<file path="src/rtl/falafel_req_arbiter.sv">
// Arbitrates alloc and free request streams onto a single shared allocator core,
// keeping at most one request outstanding. The mode is set through a config register.
package falafel_req_arbiter_pkg;
    localparam int unsigned DATA_W = 64;

    typedef logic [31:0] alloc_entry_t;

    typedef enum logic [1:0] {
        MODE_RR_0       = 2'b00,
        MODE_ALLOC_PRIO = 2'b01,
        MODE_FREE_PRIO  = 2'b10,
        MODE_RR_3       = 2'b11
    } arb_mode_e;
endpackage

module falafel_req_arbiter
    import falafel_req_arbiter_pkg::*;
#(
    parameter int unsigned         BURST_MAX    = 4,
    parameter logic [DATA_W-1:0]   ARB_CFG_ADDR = 64'h10
) (
    input  logic                clk_i,
    input  logic                rst_ni,

    input  logic                alloc_req_val_i,
    output logic                alloc_req_rdy_o,
    input  alloc_entry_t        alloc_req_data_i,

    input  logic                free_req_val_i,
    output logic                free_req_rdy_o,
    input  alloc_entry_t        free_req_data_i,

    output logic                core_req_val_o,
    input  logic                core_req_rdy_i,
    output alloc_entry_t        core_req_data_o,
    output logic                core_req_is_alloc_o,
    input  logic                core_done_i,

    input  logic                config_reg_write_i,
    input  logic [DATA_W-1:0]   config_reg_addr_i,
    input  logic [DATA_W-1:0]   config_reg_data_i,

    output logic                busy_o
);

    typedef enum logic [1:0] {
        IDLE      = 2'd0,
        ISSUE     = 2'd1,
        WAIT_DONE = 2'd2
    } state_e;

    localparam logic [7:0] BURST_LIM = 8'(BURST_MAX);

    state_e       state_q, state_d;
    arb_mode_e    mode_q;
    logic [7:0]   burst_q, burst_d;
    logic         last_alloc_q;
    logic         is_alloc_q;
    alloc_entry_t data_q;

    logic         accept;
    logic         grant_alloc;
    logic         alloc_rdy, free_rdy, core_val;
    logic         cfg_hit, mode_change;
    logic         prio_mode, prio_is_alloc, other_val;

    assign cfg_hit     = config_reg_write_i && (config_reg_addr_i == ARB_CFG_ADDR);
    assign mode_change = cfg_hit && (config_reg_data_i[1:0] != mode_q);

    // Selection always uses the registered mode, so a same-cycle config write
    // only affects later arbitrations.
    always_comb begin
        unique case (mode_q)
            MODE_ALLOC_PRIO: grant_alloc = alloc_req_val_i && !(free_req_val_i && burst_q == BURST_LIM);
            MODE_FREE_PRIO:  grant_alloc = alloc_req_val_i && (!free_req_val_i || burst_q == BURST_LIM);
            default:         grant_alloc = alloc_req_val_i && (!free_req_val_i || !last_alloc_q);
        endcase
    end

    assign prio_mode     = (mode_q == MODE_ALLOC_PRIO) || (mode_q == MODE_FREE_PRIO);
    assign prio_is_alloc = (mode_q == MODE_ALLOC_PRIO);
    assign other_val     = prio_is_alloc ? free_req_val_i : alloc_req_val_i;

    always_comb begin
        burst_d = burst_q;
        if (accept && prio_mode) begin
            if (grant_alloc == prio_is_alloc) begin
                if (other_val && burst_q != 8'hFF) begin
                    burst_d = burst_q + 8'd1;
                end
            end else begin
                burst_d = 8'd0;
            end
        end
        if (mode_change) begin
            burst_d = 8'd0;
        end
    end

    // NOTE: every combinational output gets a default first so no path infers a latch.
    always_comb begin
        state_d   = state_q;
        accept    = 1'b0;
        alloc_rdy = 1'b0;
        free_rdy  = 1'b0;
        core_val  = 1'b0;
        unique case (state_q)
            IDLE: begin
                if (alloc_req_val_i || free_req_val_i) begin
                    accept    = 1'b1;
                    alloc_rdy = grant_alloc;
                    free_rdy  = !grant_alloc;
                    state_d   = ISSUE;
                end
            end
            ISSUE: begin
                core_val = 1'b1;
                if (core_req_rdy_i) begin
                    state_d = WAIT_DONE;
                end
            end
            WAIT_DONE: begin
                if (core_done_i) begin
                    state_d = IDLE;
                end
            end
            default: state_d = IDLE;
        endcase
    end

    // NOTE: sequential state uses non-blocking assignments so all flops update together.
    always_ff @(posedge clk_i or negedge rst_ni) begin
        if (!rst_ni) begin
            state_q <= IDLE;
        end else begin
            state_q <= state_d;
        end
    end

    // The latched request is cleared on reset so a dropped request never leaks out.
    always_ff @(posedge clk_i or negedge rst_ni) begin
        if (!rst_ni) begin
            mode_q       <= MODE_RR_0;
            burst_q      <= 8'd0;
            last_alloc_q <= 1'b0;
            is_alloc_q   <= 1'b0;
            data_q       <= '0;
        end else begin
            burst_q <= burst_d;
            if (cfg_hit) begin
                mode_q <= arb_mode_e'(config_reg_data_i[1:0]);
            end
            if (accept) begin
                last_alloc_q <= grant_alloc;
                is_alloc_q   <= grant_alloc;
                data_q       <= grant_alloc ? alloc_req_data_i : free_req_data_i;
            end
        end
    end

    // Reset forces the FSM to IDLE, where ready would otherwise follow valid.
    assign alloc_req_rdy_o     = alloc_rdy && rst_ni;
    assign free_req_rdy_o      = free_rdy && rst_ni;
    assign core_req_val_o      = core_val;
    assign core_req_is_alloc_o = core_val && is_alloc_q;
    assign core_req_data_o     = data_q;
    assign busy_o              = (state_q != IDLE);

endmodule
</file>
<file path="config.mk">
export PLATFORM = ihp-sg13g2
export DESIGN_NAME = falafel_req_arbiter
export DESIGN_NICKNAME = d
export VERILOG_FILES = /design/src/rtl/falafel_req_arbiter.sv
export SDC_FILE = /design/constraint.sdc
export NUM_CORES = 1
export LEC_CHECK = 0
export ABC_AREA = 0
export BUFFER_PORTS_ARGS = -buffer_cell sg13g2_buf_2
export CORE_UTILIZATION = 42
export DETAILED_ROUTE_END_ITERATION = 7
export PLACE_DENSITY = 0.89
export SETUP_SLACK_MARGIN = 0.5
export SYNTH_ARGS = -nofsm -noshare
export SYNTH_HDL_FRONTEND = slang
export SYNTH_SLANG_ARGS = --single-unit
</file>
<file path="constraint.sdc">
create_clock -name clk_i -period 1.8 [get_ports clk_i]
set_input_delay 0.27 -clock clk_i [delete_from_list [all_inputs] [get_ports clk_i]]
set_output_delay 0.27 -clock clk_i [all_outputs]
set_load 0.02 [all_outputs]
</file>
==> run_results.csv, run 1 <==
group,metric,value,unit
worst_setup_path,crit_type,"reg -> out",
sta,fmax,625,MHz
grt,grt_use_total,0.0859,
power_and_ir_drop,seqPwrFrac,0.513,
clock_tree,clkTransAtPathRegs,0.04,ns
power_and_ir_drop,p_total,3.94,mW
worst_setup_path,rr_startpoint,"burst_q[7]$_DFFE_PN0P_",
synth,syn-instance-count,233,
routing,first_pass_iters,4,
place,place_congestion,0.642,
synth,avgSynthCellArea,20.4,µm²
synth,yosysSeqAreaShare,0.464,
place,hpwl,10.5,mm
final_layout,diodes,0,
sta,drv_fanout,0,
final_layout,instances_no_fill,448,
worst_setup_path,reg2reg_slack,0.27,ns
final_layout,multi_input_area,0.00239,mm²
routing,wl_per_cell,29.1,µm
grt,antenna_found_initial,0,
synth,syn_area,0.00476,mm²
grt,overflow,0,
power_and_ir_drop,swShare,0.263,
synth,ys_warn_count,1,
power_and_ir_drop,switching_power,1.04,mW
sta,fin_crit_sh,0.889,
sta,setup_viol,0,
final_layout,syn_to_final_growth,44.2,%
floorplanning,row_count,27,
clock_tree,clockBufferDepth,2,
final_layout,drive_gt1_frac,0.493,
synth,synth.distinct_cells,32,
floorplanning,nWellTaps,0,
sta,relSlewSlack,0.879,
floorplanning,die_x,141,µm
clock_tree,clock_sinks,45,
clock_tree,postCtsHoldBufs,0,
grt,grt_pass1_wl,18.8,mm
sta,finalClockSkew,0.00413,ns
final_layout,final_cell_mix,"buf_2, mux2_1, dfrbpq_1",
clock_tree,tritoncts,"built",
power_and_ir_drop,peakVddDrop,5680,µV
worst_setup_path,ff2ff_path_depth,10,
clock_tree,clock_latency,0.23,ns
grt,first_global_vias,2610,
worst_setup_path,critPathCaptureType,"output port",
run,cap_violations,0,
sta,rsz0062_at_grt,"yes",
power_and_ir_drop,p_leak,302,nW
grt,grt_max_degree,9,
place,io_buffers,173,
routing,viasPerCell,5.68,
final_layout,final_common_cell,"buf_2",
floorplanning,core_area,0.0108,mm²
synth,ys_ff_latch,45,
clock_tree,h-tree-depth,3,
clock_tree,cts-root-buf,"buf_4",
floorplanning,fp.dieArea,0.0200,mm²
final_layout,regArea,0.00221,mm²
final_layout,num-nets-final,646,
sta,period_minus_slack,1.60,ns
routing,drc,0,
floorplanning,initial_core_util,0.439,
hold_path,min-delay-start,"core_req_rdy_i",
routing,drt_wl_total,13.0,mm
hold_path,hold_path.class,"in -> reg",
hold_path,whs_endpoint,"state_q[1]$_DFFE_PN0P_",
power_and_ir_drop,p_per_area,574,mW/mm²
sta,hold_viol,0,
sta,finalSetupTns,0,ns
final_layout,fillCellCount,539,
outcome,status,"finished clean",
floorplanning,die_h,141,µm
sta,maxSlewViolCount,0,
power_and_ir_drop,p_clk_frac,0.104,
power_and_ir_drop,power_frac_comb,0.384,
worst_setup_path,critPathMaxFanout,3,
worst_setup_path,required,1.53,ns
place,place_inst,417,
floorplanning,top_level_ports,236,
place,pre_cts_slack,0.232,ns
clock_tree,cts-buffers-inserted,9,
hold_path,hold_depth,3,
power_and_ir_drop,internal_power,2.90,mW
synth,synth_nets,432,
worst_setup_path,setup.worst_path.start_class,"flip-flop",
routing,ant_nets,0,
sta,tightest_slew,0.302,ns
routing,vias,2543,
worst_setup_path,critical_path_arrival,1.33,ns
worst_setup_path,timing.rr.end,"core_req_data_o[2]$_DFFE_PN0P_",
routing,drt_iter0_markers,123,
sta,fin_ws,0.201,ns
-- critical path: stages (launching register included) --
cell	delay (ns)
dfrbpq_2	0.19
nor4_2	0.14
nand3_1	0.17
mux2_2	0.19
nor2_2	0.05
buf_8	0.08
nor4_2	0.14
buf_2	0.15
-- Yosys cell counts --
library cell | instances | area (µm²)
inv_1 | 4 | 21.8
nand3_1 | 8 | 72.6
nor4_1 | 17 | 185
nor4_2 | 1 | 21.8
nor2b_1 | 3 | 27.2
nor3_2 | 1 | 16.3
nor2_2 | 1 | 10.9
nand2b_1 | 3 | 27.2
mux2_1 | 63 | 1140
o21ai_1 | 5 | 45.4
a21oi_2 | 1 | 14.5
and4_1 | 2 | 29.0
nor2_1 | 8 | 58.1
buf_16 | 3 | 136
a221oi_1 | 1 | 14.5
or2_1 | 2 | 18.1
xnor2_1 | 4 | 58.1
dfrbpq_1 | 45 | 2200
nand3b_1 | 4 | 50.8
nand4_1 | 7 | 76.2
or4_1 | 1 | 14.5
a21oi_1 | 9 | 81.6
buf_8 | 1 | 23.6
buf_1 | 4 | 29.0
buf_2 | 1 | 9.07
nand2_1 | 10 | 72.6
mux2_2 | 6 | 120
nand2b_2 | 1 | 14.5
nor3_1 | 7 | 63.5
and3_1 | 1 | 12.7
a22oi_1 | 1 | 10.8
and2_1 | 8 | 72.6
-- routing by layer --
metal,vias to the layer above,global-route usage,routed length [µm],share of wire
Metal1,1334,-,-,-
Metal2,1141,0.214,6860,0.53
Metal5,-,0,0,0
Metal3,68,0.138,5880,0.45
Metal4,0,0,308,0.024
-- final cells by class --
cell class	instances	share of cell area
Sequential cell	45	0.323
Inverter	4	0.00317
Multi-Input combinational cell	175	0.348
Clock inverter	3	0.00238
Clock buffer	9	0.0190
Timing Repair Buffer	212	0.304
-- timing repair --
item	in CTS	in global routing
setup buffers	15	4
gates resized for setup	24	11
endpoints found under the setup margin	42	43
pin swaps	5	6
cloned	0	0
-- power by group through the flow --
stage | Sequential, mW | Combinational (mW) | Clock, mW
finish | 2.02 | 1.51 | 0.408
global route | 2.05 | 1.61 | 0.457
floorplan | 2.22 | 0.691 | 0
detailed placement | 2.04 | 1.39 | 0
CTS | 2.02 | 1.49 | 0.420
global placement | 2.02 | 1.36 | 0
-- registers in the layout (all words and copies together), names as in the netlist --
register         cells
state_q              2
burst_q              8
mode_q               2
is_alloc_q           1
core_req_data_o     32
-- metrics by stage --
step / cell area, µm² / hold WS (ns) / utilization
floorplan: 4770 / 0.265 / -
global placement: 6300 / 0.274 / 0.582
detailed placement: 6300 / 0.292 / 0.582
CTS: 6760 / 0.207 / 0.624
global route: 6860 / 0.222 / 0.633
finish: 6860 / 0.221 / 0.633
-- worst max path at each step --
| stage | start | end | slack, ns | cells after the start |
|---|---|---|---|---|
| after floorplan | burst_q[5]$_DFFE_PN0P_ | free_req_rdy_o | 0.48 | 7 |
| after CTS | burst_q[7]$_DFFE_PN0P_ | free_req_rdy_o | 0.26 | 7 |
| after global routing | burst_q[7]$_DFFE_PN0P_ | free_req_rdy_o | 0.10 | 7 |
| final | burst_q[7]$_DFFE_PN0P_ | free_req_rdy_o | 0.20 | 7 |
| after global placement | burst_q[5]$_DFFE_PN0P_ | core_req_data_o[1]$_DFFE_PN0P_ | 0.27 | 8 |
| after detailed placement | free_req_val_i | core_req_data_o[8]$_DFFE_PN0P_ | 0.23 | 9 |
-- cells by family after synthesis --
| kind of cell | synth area share |
|---|---|
| buffers and inverters | 0.0462 |
| AND/OR/NAND/NOR | 0.177 |
| multiplexers | 0.266 |
| AO/OA/AOI/OAI | 0.0351 |
| XOR/XNOR | 0.0122 |
| flip-flops | 0.464 |
Note: power is estimated with default switching activity, not from simulation.
==> run 2, diff against run 1 <==
--- a/config.mk
+++ b/config.mk
@@ -7,6 +7,7 @@
 export LEC_CHECK = 0
 export ABC_AREA = 0
 export BUFFER_PORTS_ARGS = -buffer_cell sg13g2_buf_2
+export CORE_MARGIN = 20
 export CORE_UTILIZATION = 42
 export DETAILED_ROUTE_END_ITERATION = 7
 export PLACE_DENSITY = 0.89
==> run 2 against run 1 <==
Sequential cell count is the same; utilization fell by 0.94 points; sequential share of layout area rose by 0.49 points; maximum frequency is 5.4% higher; sequential power barely moved; critical path type unchanged; critical endpoint is now alloc_req_rdy_o; largest power group unchanged.
==> run_results.csv, run 2 (same netlist as run 1, synthesis figures left out) <==
group,metric,value,unit
outcome,status,"finished clean",
worst_setup_path,critPathMaxStageDelay,0.20,ns
routing,vias,2590,
worst_setup_path,path_depth,6,
clock_tree,tritoncts,"built",
floorplanning,row_count,27,
clock_tree,clockBufferDepth,2,
routing,drt_wl_total,13.2,mm
grt,antenna_found_initial,0,
grt,grt_max_degree,9,
worst_setup_path,path_cells,"nor4_2 > nand3_1 > mux2_2 > buf_1 > nor4_2 > buf_2",
sta,finalClockSkew,0.00504,ns
sta,drv_fanout,0,
sta,fin_crit_sh,0.843,
power_and_ir_drop,p_total,3.91,mW
floorplanning,die_h,146,µm
routing,wl_metal3,6.22,mm
grt,overflow,0,
worst_setup_path,crit_type,"reg -> out",
worst_setup_path,critical_path_arrival,1.25,ns
floorplanning,nWellTaps,0,
sta,maxSlewViolCount,0,
floorplanning,die_x,146,µm
final_layout,largest_reg_flops,32,
sta,hold_viol,0,
floorplanning,initial_core_util,0.439,
routing,ant_nets,0,
hold_path,hold_path.class,"in -> reg",
power_and_ir_drop,p_per_area,578,mW/mm²
routing,first_pass_iters,4,
sta,relSlewSlack,0.906,
final_layout,drive_gt1_frac,0.498,
worst_setup_path,crit_family,"simple AND/OR/NAND/NOR gates",
clock_tree,h-tree-depth,3,
grt,first_global_vias,2693,
routing,viasPerCell,5.83,
hold_path,hold_depth,3,
grt,grt_use_total,0.0809,
sta,fmax,659,MHz
sta,rsz0062_at_grt,"yes",
power_and_ir_drop,p_leak,310,nW
routing,drt_iter0_markers,141,
worst_setup_path,ff2ff_path_depth,9,
place,io_buffers,173,
final_layout,num-nets-final,642,
routing,highest_layer,"Metal5",
worst_setup_path,cp_num_buf_inv,2,
final_layout,fin_util,0.624,
grt,grt_pass1_wl,19.1,mm
clock_tree,clock_sinks,45,
sta,tightest_slew,0.236,ns
worst_setup_path,crit_top_cell,"nor4_2",
clock_tree,cts-buffers-inserted,9,
sta,period_minus_slack,1.52,ns
run,cap_violations,0,
clock_tree,cts-root-buf,"buf_4",
final_layout,syn_to_final_growth,42.1,%
floorplanning,fp.dieArea,0.0214,mm²
clock_tree,clock_latency,0.23,ns
routing,metal4_length,499,µm
power_and_ir_drop,peakVddDrop,6210,µV
sta,finalSetupTns,0,ns
final_layout,final_common_cell,"buf_2",
worst_setup_path,crit_slowest_cell,"mux2_2",
final_layout,diodes,0,
clock_tree,clkTransAtPathRegs,0.04,ns
sta,setup_viol,0,
worst_setup_path,critPathCaptureType,"output port",
place,place_congestion,0.650,
routing,wl_per_cell,29.7,µm
routing,drt-metal2-wl,6.47,mm
sta,holdWs,0.222,ns
floorplanning,top_level_ports,236,
floorplanning,core_area,0.0108,mm²
worst_setup_path,setup.worst_path.start_class,"flip-flop",
worst_setup_path,critPathMaxFanout,2,
final_layout,final_cell_mix,"buf_2, mux2_1, dfrbpq_1",
routing,drc,0,
worst_setup_path,required,1.53,ns
final_layout,fillCellCount,522,
place,hpwl,10.8,mm
==> run 2: changes by cell type in the layout (fill, tap and decap cells not counted) <==
cell    before  now
buf_1       25   20
buf_16       3    1
buf_2      177  179
buf_4        9   10
nor3_1       5    6
nor3_2       3    2
==> run 2: metrics by stage <==
step	setup slack, ns	area (µm²)	std cells
CTS	0.307	6690	441
floorplan	0.477	4770	233
global placement	0.215	6280	416
detailed placement	0.196	6280	416
global route	0.217	6760	444
finish	0.283	6760	444
==> run 2: report_power, final <==
group          total (mW)  switching (mW)  internal (mW)
sequential           2.02           0.125           1.89
combinational        1.48           0.687          0.797
clock               0.405           0.216          0.189
==> run 2: metal layers <==
metal	vias up	track usage
Metal1	1325	-
Metal5	-	0
Metal2	1166	0.191
Metal4	3	0.00323
Metal3	96	0.136
==> run 2: area by class of cell <==
class | instances | area (µm²) | share of cell area
clock buffer | 9 | 131 | 0.0193
timing repair buffer | 208 | 1990 | 0.295
clock inverter | 3 | 16.3 | 0.00242
multi-input combinational | 175 | 2380 | 0.352
sequential | 45 | 2210 | 0.328
inverter | 4 | 21.8 | 0.00322
==> run 2: final timing paths <==
| kind | startpoint | to | slack [ns] |
|---|---|---|---|
| max | burst_q[0]$_DFFE_PN0P_ | alloc_req_rdy_o | 0.28 |
| min | core_req_rdy_i | state_q[1]$_DFFE_PN0P_ | 0.22 |
| max reg2reg | burst_q[0]$_DFFE_PN0P_ | core_req_data_o[29]$_DFFE_PN0P_ | 0.31 |
| min reg2reg | state_q[0]$_DFFE_PN0P_ | state_q[1]$_DFFE_PN0P_ | 0.31 |
| max in group asynchronous | rst_ni | core_req_data_o[1]$_DFFE_PN0P_ | 0.88 |
| min in group asynchronous | rst_ni | core_req_data_o[11]$_DFFE_PN0P_ | 0.28 |
==> run 2: timing repair <==
action | 4_1_cts | 5_1_grt
pin swaps | 7 | 4
gates cloned | 0 | 0
hold buffers | 0 | 0
setup buffers | 13 | 3
resized for setup | 26 | 7
setup endpoints to repair | 43 | 42
==> run 2: worst register-to-register path, stage delays in order (launching register included) <==
cell and delay, ns:
dfrbpq_2 0.19, nor4_2 0.15, nand3_1 0.16, mux2_2 0.20, nor2_2 0.10, buf_2 0.13
buf_8 0.08, buf_16 0.07, mux2_2 0.17, mux2_1 0.12
==> run 3, diff against run 2 <==
==> constraint.sdc (replaced) <==
create_clock -name clk_i -period 1.4 [get_ports clk_i]
set_input_delay 0.21 -clock clk_i [delete_from_list [all_inputs] [get_ports clk_i]]
set_output_delay 0.21 -clock clk_i [all_outputs]
set_load 0.02 [all_outputs]
==> run 3 against run 2 <==
Utilization increased by 3.1 points; critical path depth increased by 1; sequential cell count unchanged; clock power increased by 45%; the flow now finishes with violations (setup timing); combinational power increased by 40%; largest cell class unchanged; wire length increased by 5.9%; sequential share of layout area decreased by 1.5 points; critical path type unchanged; clock-buffer cell count increased by 4; register-to-register slack got worse by 0.45 ns; cell count increased by 2.3%; worst setup slack got worse by 0.44 ns.
==> run_results.csv, run 3 (same netlist as run 1, synthesis figures left out) <==
group,metric,value,unit
outcome,status,"finished, violations left",
outcome,violations,"setup timing",
place,hpwl,11.2,mm
clock_tree,tritoncts,"built",
worst_setup_path,crit_slowest_cell,"dfrbpq_2",
floorplanning,die_h,146,µm
clock_tree,h-tree-depth,3,
sta,finalClockSkew,0.0128,ns
routing,wl_per_cell,30.8,µm
sta,rsz0062_at_grt,"yes",
routing,highest_layer,"Metal4",
power_and_ir_drop,peakVddDrop,11600,µV
sta,fin_crit_sh,1.11,
power_and_ir_drop,internal_power,3.87,mW
grt,grt_max_degree,9,
worst_setup_path,crit_top_cell,"nor4_2",
grt,antenna_found_initial,0,
routing,metal4_length,299,µm
clock_tree,cts-buffers-inserted,9,
worst_setup_path,critPathCaptureType,"output port",
worst_setup_path,critPathMaxFanout,2,
grt,grt_pass1_wl,20.4,mm
power_and_ir_drop,swShare,0.263,
clock_tree,clock_sinks,45,
worst_setup_path,reg2reg_slack,-0.14,ns
floorplanning,nWellTaps,0,
clock_tree,clkTransAtPathRegs,0.06,ns
routing,vias,2592,
sta,period_minus_slack,1.56,ns
final_layout,final_cell_mix,"buf_2, mux2_1, dfrbpq_1",
routing,first_pass_iters,4,
worst_setup_path,crit_family,"simple AND/OR/NAND/NOR gates",
worst_setup_path,critPathMaxStageDelay,0.20,ns
sta,relSlewSlack,0.904,
place,place_congestion,0.654,
power_and_ir_drop,power_frac_comb,0.395,
grt,grt_use_total,0.0872,
clock_tree,cts-root-buf,"buf_4",
final_layout,fillCellCount,519,
routing,ant_nets,0,
power_and_ir_drop,p_per_area,741,mW/mm²
final_layout,diodes,0,
grt,overflow,0,
place,io_buffers,173,
sta,fmax,642,MHz
grt,first_global_vias,2748,
worst_setup_path,path_cells,"nor4_2 > nand3_1 > mux2_2 > nor2_2 > buf_8 > nor4_2 > buf_2",
worst_setup_path,cp_num_buf_inv,2,
floorplanning,top_level_ports,236,
floorplanning,initial_core_util,0.439,
routing,drt_wl_total,14.0,mm
clock_tree,clockBufferDepth,2,
sta,tightest_slew,0.241,ns
place,place_area,0.00652,mm²
final_layout,final_common_cell,"buf_2",
routing,drt-metal2-wl,7.41,mm
floorplanning,core_area,0.0108,mm²
run,cap_violations,0,
floorplanning,die_x,146,µm
routing,viasPerCell,5.71,
final_layout,drive_gt1_frac,0.509,
final_layout,fin_area,0.00710,mm²
final_layout,largest_reg_flops,32,
sta,fin_ws,-0.158,ns
worst_setup_path,crit_type,"reg -> out",
floorplanning,row_count,27,
hold_path,hold_path.class,"in -> reg",
final_layout,num-nets-final,648,
routing,drc,0,
routing,drt_iter0_markers,199,
routing,wl_metal3,6.28,mm
floorplanning,fp.dieArea,0.0214,mm²
sta,maxSlewViolCount,0,
sta,hold_viol,0,
power_and_ir_drop,seqPwrFrac,0.493,
worst_setup_path,required,1.19,ns
power_and_ir_drop,switching_power,1.38,mW
sta,holdWs,0.165,ns
place,pre_cts_slack,-0.0471,ns
sta,drv_fanout,0,
worst_setup_path,critical_path_arrival,1.35,ns
power_and_ir_drop,p_clk_frac,0.112,
final_layout,syn_to_final_growth,49.2,%
sta,setup_viol,35,
worst_setup_path,setup.worst_path.start_class,"flip-flop",
clock_tree,clock_latency,0.24,ns
power_and_ir_drop,p_leak,294,nW
## run 3: path summary, 6_finish.rpt
path,from,to,cells past startpoint
worst min register to register,state_q[0]$_DFFE_PN0P_,state_q[1]$_DFFE_PN0P_,1
worst min-delay path,core_req_rdy_i,state_q[1]$_DFFE_PN0P_,3
min in group asynchronous,rst_ni,burst_q[2]$_DFFE_PN0P_,1
max in group asynchronous,rst_ni,core_req_data_o[11]$_DFFE_PN0P_,4
worst max register to register,burst_q[5]$_DFFE_PN0P_,core_req_data_o[3]$_DFFE_PN0P_,10
worst max-delay path,burst_q[5]$_DFFE_PN0P_,free_req_rdy_o,7
## run 3: area by class of cell
type	count	area (µm²)	area share
Inverter	4	21.8	0.00307
Multi-Input combinational cell	175	2440	0.343
Clock inverter	3	16.3	0.00230
Sequential cell	45	2220	0.312
Clock buffer	13	160	0.0225
Timing Repair Buffer	214	2250	0.317
## run 3: worst reg2reg max path, stage by stage, from the launching register on
cell	delay (ns)
dfrbpq_2	0.20
nor4_2	0.17
nand3_1	0.17
mux2_2	0.19
nor2_2	0.09
buf_8	0.10
buf_8	0.07
buf_16	0.07
buf_16	0.08
mux2_1	0.16
mux2_1	0.13
## run 3: power by group through the flow
stage | Clock (mW) | Sequential (mW) | Combinational (mW)
after floorplan | 0 | 2.85 | 0.922
after global placement | 0 | 2.60 | 1.83
after detailed placement | 0 | 2.61 | 1.88
after CTS | 0.592 | 2.60 | 2.05
after global routing | 0.640 | 2.63 | 2.21
final | 0.589 | 2.59 | 2.07
## run 3: through the flow
stage	power (mW)	util	cells	TNS, ns
2_1_floorplan	3.77	-	233	0
3_3_place_gp	4.42	0.602	429	-0.000558
6_report	5.26	0.655	454	-3.39
3_5_place_dp	4.49	0.602	429	-0.481
4_1_cts	5.24	0.645	454	-3.50
5_1_grt	5.48	0.655	454	-5.50
## run 3: per-layer routing
metal   GRT usage  vias to the layer above
Metal1          -                     1344
Metal2      0.219                     1177
Metal3      0.139                       71
Metal4          0                        0
Metal5          0                        -
## run 3: timing repair
| item | 4_1_cts | 5_1_grt |
|---|---|---|
| setup buffers | 9 | 0 |
| endpoints found under the setup margin | 49 | 49 |
| resized for setup | 24 | 9 |
| hold buffers | 0 | 0 |
| pin swaps | 11 | 7 |
